--- src/rtl/micro_sequencer.sv ---
// Microcode address sequencer: holds the control-store address and latched opcode,
// with increment, jump, fetch-return and call/return through a hardware return stack.
module micro_sequencer #(
  parameter int INSTRUCTION_LEN = 6,
  parameter int DATA_LEN        = 16,
  parameter int STACK_DEPTH     = 4,
  parameter int FETCH_ADDR      = 1
) (
  input  logic                       clk,
  input  logic                       rst,
  input  logic [DATA_LEN-1:0]        DR_out,
  input  logic                       LDIR,
  input  logic [2:0]                 seq_op,
  input  logic [INSTRUCTION_LEN-1:0] next_addr,
  output logic [INSTRUCTION_LEN-1:0] data_out,
  output logic [INSTRUCTION_LEN-1:0] ir_out,
  output logic                       stack_ovf,
  output logic                       stack_unf
);

  localparam int SP_W  = $clog2(STACK_DEPTH + 1);
  localparam int PTR_W = (STACK_DEPTH > 1) ? $clog2(STACK_DEPTH) : 1;

  localparam logic [INSTRUCTION_LEN-1:0] ADDR_ONE   = INSTRUCTION_LEN'(1);
  localparam logic [INSTRUCTION_LEN-1:0] ADDR_FETCH = INSTRUCTION_LEN'(FETCH_ADDR);
  localparam logic [SP_W-1:0]            SP_ONE     = SP_W'(1);
  localparam logic [SP_W-1:0]            SP_FULL    = SP_W'(STACK_DEPTH);

  typedef enum logic [2:0] {
    OP_HOLD  = 3'd0,
    OP_INC   = 3'd1,
    OP_JUMP  = 3'd2,
    OP_CALL  = 3'd3,
    OP_RET   = 3'd4,
    OP_FETCH = 3'd5
  } seq_op_e;

  logic [INSTRUCTION_LEN-1:0] stack_mem [STACK_DEPTH];
  logic [SP_W-1:0]            sp;

  logic [INSTRUCTION_LEN-1:0] addr_nxt;
  logic [INSTRUCTION_LEN-1:0] ir_nxt;
  logic [SP_W-1:0]            sp_nxt;
  logic                       ovf_nxt;
  logic                       unf_nxt;
  logic                       push_en;
  logic [INSTRUCTION_LEN-1:0] return_addr;

  // Upper data-register bits carry operands, not opcode; only the low field is used.
  wire unused_dr = &{1'b0, DR_out};

  assign return_addr = data_out + ADDR_ONE;

  // NOTE: every variable gets a default before the case so no path leaves it unassigned (no latches).
  always_comb begin
    addr_nxt = data_out;
    ir_nxt   = ir_out;
    sp_nxt   = sp;
    ovf_nxt  = stack_ovf;
    unf_nxt  = stack_unf;
    push_en  = 1'b0;

    if (LDIR) begin
      addr_nxt = DR_out[INSTRUCTION_LEN-1:0];
      ir_nxt   = DR_out[INSTRUCTION_LEN-1:0];
    end else begin
      case (seq_op_e'(seq_op))
        OP_INC:   addr_nxt = return_addr;
        OP_JUMP:  addr_nxt = next_addr;
        OP_CALL: begin
          if (sp == SP_FULL) begin
            ovf_nxt = 1'b1;
          end else begin
            push_en  = 1'b1;
            sp_nxt   = sp + SP_ONE;
            addr_nxt = next_addr;
          end
        end
        OP_RET: begin
          if (sp == '0) begin
            unf_nxt = 1'b1;
          end else begin
            sp_nxt   = sp - SP_ONE;
            addr_nxt = stack_mem[PTR_W'(sp - SP_ONE)];
          end
        end
        OP_FETCH: addr_nxt = ADDR_FETCH;
        default:  addr_nxt = data_out;
      endcase
    end
  end

  // NOTE: sequential state uses non-blocking assignments so all registers update from pre-edge values.
  always_ff @(posedge clk) begin
    if (rst) begin
      data_out  <= '0;
      ir_out    <= '0;
      sp        <= '0;
      stack_ovf <= 1'b0;
      stack_unf <= 1'b0;
    end else begin
      data_out  <= addr_nxt;
      ir_out    <= ir_nxt;
      sp        <= sp_nxt;
      stack_ovf <= ovf_nxt;
      stack_unf <= unf_nxt;
    end
  end

  // NOTE: stack storage is not reset; an empty pointer makes its contents unreachable.
  always_ff @(posedge clk) begin
    if (push_en && !rst) begin
      stack_mem[PTR_W'(sp)] <= return_addr;
    end
  end

endmodule

--- config.mk ---
export PLATFORM = asap7
export DESIGN_NAME = micro_sequencer
export DESIGN_NICKNAME = d
export VERILOG_FILES = /design/src/rtl/micro_sequencer.sv
export SDC_FILE = /design/constraint.sdc
export NUM_CORES = 1
export LEC_CHECK = 0
export BUFFER_PORTS_ARGS = -buffer_cell BUFx4_ASAP7_75t_R
export CAP_MARGIN = 20
export CORE_ASPECT_RATIO = 1.2
export CORE_MARGIN = 1.5
export CORE_UTILIZATION = 52
export CORNER = WC
export DETAILED_ROUTE_END_ITERATION = 10
export PLACE_DENSITY = 0.87
export SYNTH_ARGS = -nofsm -noshare
export SYNTH_HDL_FRONTEND = slang
export SYNTH_SLANG_ARGS = --single-unit
--- constraint.sdc ---
# times in ps, capacitances in fF
create_clock -name clk -period 366 [get_ports clk]
set_input_delay 18.3 -clock clk [delete_from_list [all_inputs] [get_ports clk]]
set_output_delay 18.3 -clock clk [all_outputs]
set_load 2 [all_outputs]
==> results_dict.tcl, run 1 <==
set metrics [dict create \
    status "complete, but fails checks" \
    violations "setup timing" \
    crit_path_end_kind "flop" \
    start_kind "flop" \
    fin_util_pct 66.1 \
    coreArea_um2 63.5 \
    clock_latency_ps 81 \
    rsz0062_at_grt "yes" \
    seq_area_frac_synth_pct 35.2 \
    synthDistinctLibCells 36 \
    synth_top_area_share_pct 35.2 \
    die_y_um 11.9 \
    hold_path_class "input port to flop" \
    fmax_ghz 2.64 \
    cts_root_buf "BUFx2" \
    via_count 2626 \
    timing.final.crit_period_ps 379 \
    drv_cap 0 \
    layout-drive-gt1-share_pct 51.9 \
    synth_flop_cell "DFFHQNx1" \
    crit_path_max_fanout 14 \
    drt-total-wl_um 673 \
    drt_pass1_iterations 3 \
    gp_congestion 0.564 \
    syn_inst 274 \
    die-width_um 10.4 \
    port_buffers 31 \
    fin_skew_ps 10.2 \
    worst-path-stages 6 \
    worst_hold_path.num_cells 4 \
    cp_data_arrival_time_ps 461 \
    ys_warn_count 1 \
    crit_slowest_cell "DFFHQNx1" \
    grt_pass1_wl_um 1100 \
    hpwl_um 505 \
    critPathKind "flop to flop" \
    avgSynthCellArea_um2 0.124 \
    design_power_total_uw 249 \
    setup_viol 10 \
    final_area_um2 41.9 \
    cts_tree "done" \
    finalCritPeriodShare_pct 104 \
    synthTopCellsByCount "DFFHQNx1, NAND2x1, OA21x2" \
    critPathMaxStageDelay_ps 107 \
    wl_per_cell_um 1.68 \
    max_slew.worst_pin.slew_ps 95.5 \
    timing.final.ws_setup_ps -13.2 \
    p_per_area_nw_per_um2 5930 \
    slew_violations 0 \
    placed_cell_area_um2 40.1 \
    track_usage_pct 6.79 \
    finish.net_count 364 \
    clockBufferDepth 2 \
    via_per_inst 6.55 \
    ys_ff_latch 41 \
    p_leak_nw 566 \
    synthArstFlopShare_pct 0 \
    synth_fp_nets 302 \
    relSlewSlack_pct 70.2 \
    cts_buffers 5 \
    h-tree-depth 2 \
    finalHoldViolations 0 \
    ir_drop_v 0.00177 \
    dieArea_um2 123 \
    synth_top_cell_by_area "DFFHQNx1" \
    ff2ff_path_depth 6 \
    diodes 0 \
    clkTransAtPathRegs_ps 57 \
    grt_overflow 0 \
    yosys-top-cells-area "DFFHQNx1, OA21x2, NAND2x1" \
    worstPathCellList "BUFx6f > NAND2x1 > OA211x2 > OA21x2 > OR4x1 > AO33x2" \
    worst-path-buf-inv 1 \
    holdWs_ps 8.12 \
    drc 0 \
    grt_pass1_vias 2390 \
    place_ws_ps -10.9 \
    synth_area_um2 34.0 \
    io_pins 42 \
    drt_first_iter_violations 44 \
    row_count 32 \
    antenna_left 0 \
    cts.sinks 41 \
    critPathTopFamily "compound AO/OA/AOI/OAI gates" \
    required_ps 448 \
    grt_start_max_net_pins 17 \
    area_growth_pct 23.5 \
    start_util_pct 53.5 \
]
==> worst paths after layout <==
check	slack, ps	from	end
worst max-delay path	-13	sp[0]	data_out[1]
worst min-delay path	8	rst	sp[2]
worst max register to register	-13	sp[0]	data_out[1]
worst min register to register	97	stack_mem[2][1]	stack_mem[2][1]
==> worst min-delay path: stages <==
cell    delay [ps]
BUFx2           19
BUFx4           36
NOR2x1          15
AO21x1          29
==> kinds of logic after synthesis <==
family                 after synthesis  synth area share (%)
AO/OA/AOI/OAI                       91                  29.5
buffers and inverters               57                  10.9
XOR/XNOR                             6                  2.83
flip-flops                          41                  35.2
AND/OR/NAND/NOR                     79                  21.5
==> layout make-up <==
class	instances	area (µm²)
fillers	289	21.5
multi-input cells	176	18.3
flip-flops and latches	41	12.0
repair buffers	78	7.32
well taps	64	1.87
inverters	34	1.65
clock buffers	8	0.846
==> timing repair <==
action                                 in CTS  in global routing
resized for setup                           3                  2
endpoints found under the hold margin       7                  2
hold buffers                                7                  2
setup buffers                               2                  1
pin swaps                                   2                  2
setup endpoints to repair                  13                 25
==> placed cells by master (no fill, tap or decap), drive strengths merged, types with 2 or more instances in the layout <==
master / Yosys / final
BUF: 23 / 86
NAND2: 41 / 41
DFFHQN: 41 / 41
OA21: 37 / 37
INV: 34 / 34
OA211: 20 / 20
AO21: 17 / 17
OR2: 7 / 7
OR3: 6 / 6
AND4: 6 / 6
AND2: 5 / 5
XNOR2: 4 / 4
NOR2: 4 / 4
AND3: 4 / 4
OR4: 4 / 4
OAI21: 3 / 3
AOI21: 3 / 3
AO221: 3 / 3
XOR2: 2 / 2
AOI211: 2 / 2
AO32: 2 / 2
OR5: 2 / 2
==> metrics by stage <==
stage	TNS (ps)	std cells
2_1_floorplan	-10.5	274
3_3_place_gp	-57.3	381
3_5_place_dp	-84.5	381
4_1_cts	-72.9	398
5_1_grt	-133	401
6_report	-58.7	401
==> state kept, by name, indices dropped and copies added, names as in the netlist <==
name       count
sp             3
stack_ovf      1
stack_unf      1
stack_mem     24
data_out       6
ir_out         6
==> report_power, final <==
part	total [mW]	internal, mW	switching (mW)	leakage [nW]
Clock	0.0637	0.0309	0.0328	14.1
Sequential	0.122	0.117	0.00535	125
Combinational	0.0629	0.0360	0.0265	427
==> per-layer routing <==
metal / vias up / track usage (%) / wire, µm / share of wire [%]
M4: 18 / 1.85 / 59 / 8.8
M2: 1392 / 14.5 / 260 / 39
M6: 0 / 0 / 0 / 0
M1: 1054 / - / - / -
M7: - / 0 / 0 / 0
M3: 162 / 14.5 / 335 / 50
M5: 0 / 1.92 / 18 / 2.7
Note: power is estimated with default switching activity, not from simulation.
==> inputs of run 2 (changes only) <==
--- a/config.mk
+++ b/config.mk
@@ -9,10 +9,10 @@
 export CAP_MARGIN = 20
 export CORE_ASPECT_RATIO = 1.2
 export CORE_MARGIN = 1.5
-export CORE_UTILIZATION = 52
+export CORE_UTILIZATION = 30
 export CORNER = WC
 export DETAILED_ROUTE_END_ITERATION = 10
-export PLACE_DENSITY = 0.87
+export PLACE_DENSITY = 0.6
 export SYNTH_ARGS = -nofsm -noshare
 export SYNTH_HDL_FRONTEND = slang
 export SYNTH_SLANG_ARGS = --single-unit
==> results_dict.tcl, run 2 (synthesis gave the netlist of run 1 again) <==
set metrics [dict create \
    dieArea_um2 186 \
    die_y_um 14.7 \
    crit_slowest_cell "DFFHQNx1" \
    placed_cell_area_um2 40.4 \
    ff2ff_path_depth 5 \
    cts.sinks 41 \
    timing.final.crit_period_ps 373 \
    rsz0062_at_grt "yes" \
    finalCritPeriodShare_pct 102 \
    timing.final.ws_setup_ps -6.84 \
    reg2reg_to "data_out[1]" \
    h-tree-depth 2 \
    row_count 42 \
    clkTransAtPathRegs_ps 37 \
    via_per_inst 6.09 \
    place_ws_ps -5.74 \
    grt_pass1_vias 2327 \
    via_count 2514 \
    drt-total-wl_um 705 \
    slew_violations 0 \
    start_kind "flop" \
    fin_util_pct 38.1 \
    cp_data_arrival_time_ps 453 \
    crit_path_end_kind "flop" \
    finalHoldViolations 0 \
    grt_pass1_wl_um 1150 \
    violations "setup timing" \
    finish.net_count 356 \
    cts_root_buf "BUFx4" \
    drc 0 \
    crit_path_max_fanout 6 \
    p_leak_nw 549 \
    required_ps 446 \
    cts_tree "done" \
    hpwl_um 553 \
    ir_drop_v 0.00173 \
    hold_path_class "input port to flop" \
    status "complete, but fails checks" \
    drt_pass1_iterations 4 \
    final_cell_mix "NAND2x1, DFFHQNx1, OA21x2" \
    port_buffers 31 \
    max_slew.worst_pin.slew_ps 101 \
    r2r_start "sp[1]" \
    timing.critical_path.to "data_out[1]" \
    rrSetupSlack_ps -7 \
    drv_cap 0 \
    io_pins 42 \
    track_usage_pct 4.72 \
    reg.largest.list "stack_mem: 24 flops, data_out: 6 flops, ir_out: 6 flops" \
    antenna_left 0 \
    final_area_um2 41.8 \
    drt_first_iter_violations 48 \
    fmax_ghz 2.68 \
    largest_register "stack_mem" \
    p_per_area_nw_per_um2 5840 \
    die-width_um 12.7 \
    coreArea_um2 110 \
    wl_per_cell_um 1.71 \
    diodes 0 \
    cts_buffers 5 \
    holdWs_ps 4.41 \
    clock_latency_ps 82 \
    setup_viol 2 \
    crit_start "sp[1]" \
    area_growth_pct 23.0 \
    start_util_pct 31.0 \
    relSlewSlack_pct 68.4 \
    worstPathCellList "BUFx3 > OA211x2 > OA21x2 > OR4x1 > AO33x2" \
    gp_congestion 0.532 \
    grt_start_max_net_pins 19 \
    clockBufferDepth 2 \
    grt_overflow 0 \
    fin_skew_ps 5.40 \
    critPathMaxStageDelay_ps 113 \
    critPathKind "flop to flop" \
    layout-drive-gt1-share_pct 51.1 \
    largest_register_ffs 24 \
]
## run 2: how the worst min path moves through the flow
stage	depth (start not counted)	start	end	slack, ps
3_3_place_gp	2	rst	stack_unf	53
5_1_grt	3	DR_out[0]	ir_out[0]	4
6_report	4	rst	stack_unf	4
3_5_place_dp	2	rst	stack_unf	52
2_1_floorplan	1	rst	stack_unf	10
4_1_cts	3	DR_out[0]	ir_out[0]	6
## run 2: routing by layer
layer | vias to the layer above | track usage (%) | wire [µm]
M1 | 1038 | - | -
M2 | 1359 | 10.4 | 299
M3 | 101 | 9.74 | 346
M4 | 16 | 1.35 | 40
M5 | 0 | 1.38 | 19
M6 | 0 | 0 | 0
M7 | - | 0 | 0
## run 2: final cells by class
class                      instances  area (µm²)
fill                             543        67.8
timing repair buffer              70        6.63
multi-input combinational        176        18.3
tap                               84        2.45
clock buffer                       7       0.700
clock inverter                     1      0.0729
inverter                          34        1.65
sequential                        41        12.0
## run 2: where the power goes
group,switching (mW),leakage (nW),total [mW],internal (mW)
sequential,0.00529,125,0.122,0.117
combinational,0.0263,412,0.0611,0.0345
clock,0.0345,12.1,0.0607,0.0262
## run 2: stage by stage
step | instances | setup TNS (ps) | power [mW]
final | 413 | -10.5 | 0.244
after global routing | 413 | -37.7 | 0.252
after floorplan | 274 | -10.5 | 0.170
after CTS | 413 | -12.1 | 0.245
after detailed placement | 398 | -9.56 | 0.187
after global placement | 398 | -2.14 | 0.186
## run 2: what timing repair did
| action | 4_1_cts | 5_1_grt |
|---|---|---|
| setup endpoints to repair | 2 | 11 |
| pin swaps | 1 | 1 |
| setup buffers | 1 | 0 |
| gates cloned | 0 | 0 |
| endpoints found under the hold margin | 7 | 0 |
| resized for setup | 2 | 2 |
| hold buffers | 6 | 0 |
## run 2: worst max-delay path: cells and delay by family (launching register included)
| family | cells | cell delay [ps] |
|---|---|---|
| compound gates | 3 | 150 |
| buf+inv | 1 | 51 |
| flops | 1 | 113 |
| simple gates | 1 | 57 |
==> inputs of run 3 (changes only) <==
--- a/config.mk
+++ b/config.mk
@@ -7,12 +7,13 @@
 export LEC_CHECK = 0
 export BUFFER_PORTS_ARGS = -buffer_cell BUFx4_ASAP7_75t_R
 export CAP_MARGIN = 20
-export CORE_ASPECT_RATIO = 1.2
-export CORE_MARGIN = 1.5
+export CORE_ASPECT_RATIO = 0.8
+export CORE_MARGIN = 1
 export CORE_UTILIZATION = 30
 export CORNER = WC
 export DETAILED_ROUTE_END_ITERATION = 10
 export PLACE_DENSITY = 0.6
+export RECOVER_POWER = 25
 export SYNTH_ARGS = -nofsm -noshare
 export SYNTH_HDL_FRONTEND = slang
 export SYNTH_SLANG_ARGS = --single-unit
==> results_dict.tcl, run 3 (synthesis gave the netlist of run 1 again) <==
set metrics [dict create \
    status "complete, but fails checks" \
    violations "setup timing" \
    clockBufferDepth 2 \
    fmax_ghz 2.71 \
    cp_data_arrival_time_ps 446 \
    placed_cell_area_um2 40.4 \
    drt-total-wl_um 743 \
    switching_share_pct 26.6 \
    p_seq_share_pct 49.7 \
    drc 0 \
    io_pins 42 \
    hold_path_class "input port to flop" \
    grt_pass1_vias 2454 \
    cts_tree "done" \
    final_area_um2 42.8 \
    holdWs_ps 9.39 \
    port_buffers 31 \
    comb_power_share_pct 26.6 \
    drv_cap 0 \
    critPathKind "flop to flop" \
    critPathTopFamily "compound AO/OA/AOI/OAI gates" \
    coreArea_um2 109 \
    h-tree-depth 2 \
    regArea_um2 12.0 \
    final.setup.tns_ps -4.43 \
    die_y_um 11.5 \
    timing.final.ws_setup_ps -2.39 \
    grt_pass1_wl_um 1190 \
    track_usage_pct 5.74 \
    mostFrequentLayoutCell "BUFx2" \
    max_slew.worst_pin.slew_ps 91.7 \
    worst-path-stages 7 \
    grt_start_max_net_pins 17 \
    p_per_area_nw_per_um2 5740 \
    cts_root_buf "BUFx4" \
    slew_violations 0 \
    crit_slowest_cell "DFFHQNx1" \
    largest_register "stack_mem" \
    clockPowerShare_pct 23.7 \
    via_per_inst 6.29 \
    finalHoldViolations 0 \
    timing.final.crit_period_ps 368 \
    hp-start "DR_out[0]" \
    ir_drop_v 0.00144 \
    layout-drive-gt1-share_pct 54.0 \
    fin_skew_ps 4.19 \
    wl_per_cell_um 1.79 \
    grt_overflow 0 \
    clkTransAtPathRegs_ps 35 \
    clock_latency_ps 80 \
    multiInputGateArea_um2 18.5 \
    final_cell_mix "BUFx2, DFFHQNx1, NAND2x1" \
    start_util_pct 31.3 \
    area_growth_pct 26.1 \
    finalCritPeriodShare_pct 101 \
    critPathMaxStageDelay_ps 98 \
    antenna_left 0 \
    reg.largest.list "stack_mem: 24 flops, data_out: 6 flops, ir_out: 6 flops" \
    wl_m3_um 317 \
    r2r_start "sp[1]" \
    fill_cells 540 \
    crit_path_max_fanout 4 \
    drt_first_iter_violations 47 \
    worst_hold_path.num_cells 3 \
    required_ps 444 \
    cts.sinks 41 \
    diodes 0 \
    place_ws_ps -18.5 \
    crit_path_end_kind "flop" \
    dieArea_um2 160 \
    row_count 34 \
    p_leak_nw 580 \
    worst-path-buf-inv 3 \
    gp_congestion 0.577 \
    via_count 2618 \
    cts_buffers 5 \
    switching_power_uw 65.5 \
    relSlewSlack_pct 71.3 \
    crit_start "sp[1]" \
    largest_register_ffs 24 \
    ff2ff_path_depth 7 \
    setup_viol 2 \
    rsz0062_at_grt "yes" \
    routedLengthm2_um 332 \
    routed-wl-m4_um 70 \
    start_kind "flop" \
    fin_util_pct 39.4 \
    finish.net_count 375 \
    hpwl_um 574 \
    die-width_um 13.9 \
    p_int_uw 180 \
    worstPathCellList "BUFx6f > BUFx3 > BUFx3 > OA211x2 > AO21x1 > AO21x1 > AO32x1" \
    drt_pass1_iterations 4 \
]
==> run 3: timing repair <==
item                       4_1_cts  5_1_grt
pin swaps                        3        8
setup endpoints to repair        6       12
resized for setup                3        9
setup buffers                    6        7
hold endpoints to repair         5        0
gates cloned                     0        0
hold buffers                     5        0
==> run 3: power by group through the flow <==
stage / Combinational (mW) / Sequential (mW) / Clock, mW
final: 0.0654 / 0.122 / 0.0582
after global routing: 0.0689 / 0.123 / 0.0626
after CTS: 0.0636 / 0.122 / 0.0595
after detailed placement: 0.0611 / 0.126 / 0
after global placement: 0.0609 / 0.126 / 0
after floorplan: 0.0444 / 0.126 / 0
==> run 3: per-stage QoR <==
stage / power [mW] / std cells
2_1_floorplan: 0.170 / 274
3_3_place_gp: 0.187 / 390
3_5_place_dp: 0.188 / 390
4_1_cts: 0.245 / 409
5_1_grt: 0.254 / 416
6_report: 0.246 / 416
==> run 3: final cells by class <==
class / instances / share of cell area, %
Tap cell: 68 / 4.63
Sequential cell: 41 / 27.9
Clock buffer: 8 / 1.70
Inverter: 34 / 3.78
Multi-Input combinational cell: 176 / 43.1
Timing Repair Buffer: 89 / 18.9
==> run 3: path summary, 6_finish.rpt <==
| path | slack (ps) | endpoint |
|---|---|---|
| setup / recovery | -2 | data_out[4] |
| hold / removal | 9 | ir_out[0] |
| setup reg to reg | -2 | data_out[4] |
| hold reg to reg | 78 | stack_unf |
==> run 3: worst min-delay path, stage by stage <==
cell and delay [ps]:
BUFx2 23, BUFx4 38, OA21x2 36
==> run 3: layer usage <==
layer | vias up | track usage, % | share of wire, %
M1 | 1076 | - | -
M2 | 1381 | 15.1 | 45
M7 | - | 0 | 0
M5 | 0 | 1.34 | 3.1
M4 | 23 | 1.78 | 9.4
M3 | 138 | 9.91 | 43
M6 | 0 | 0 | 0
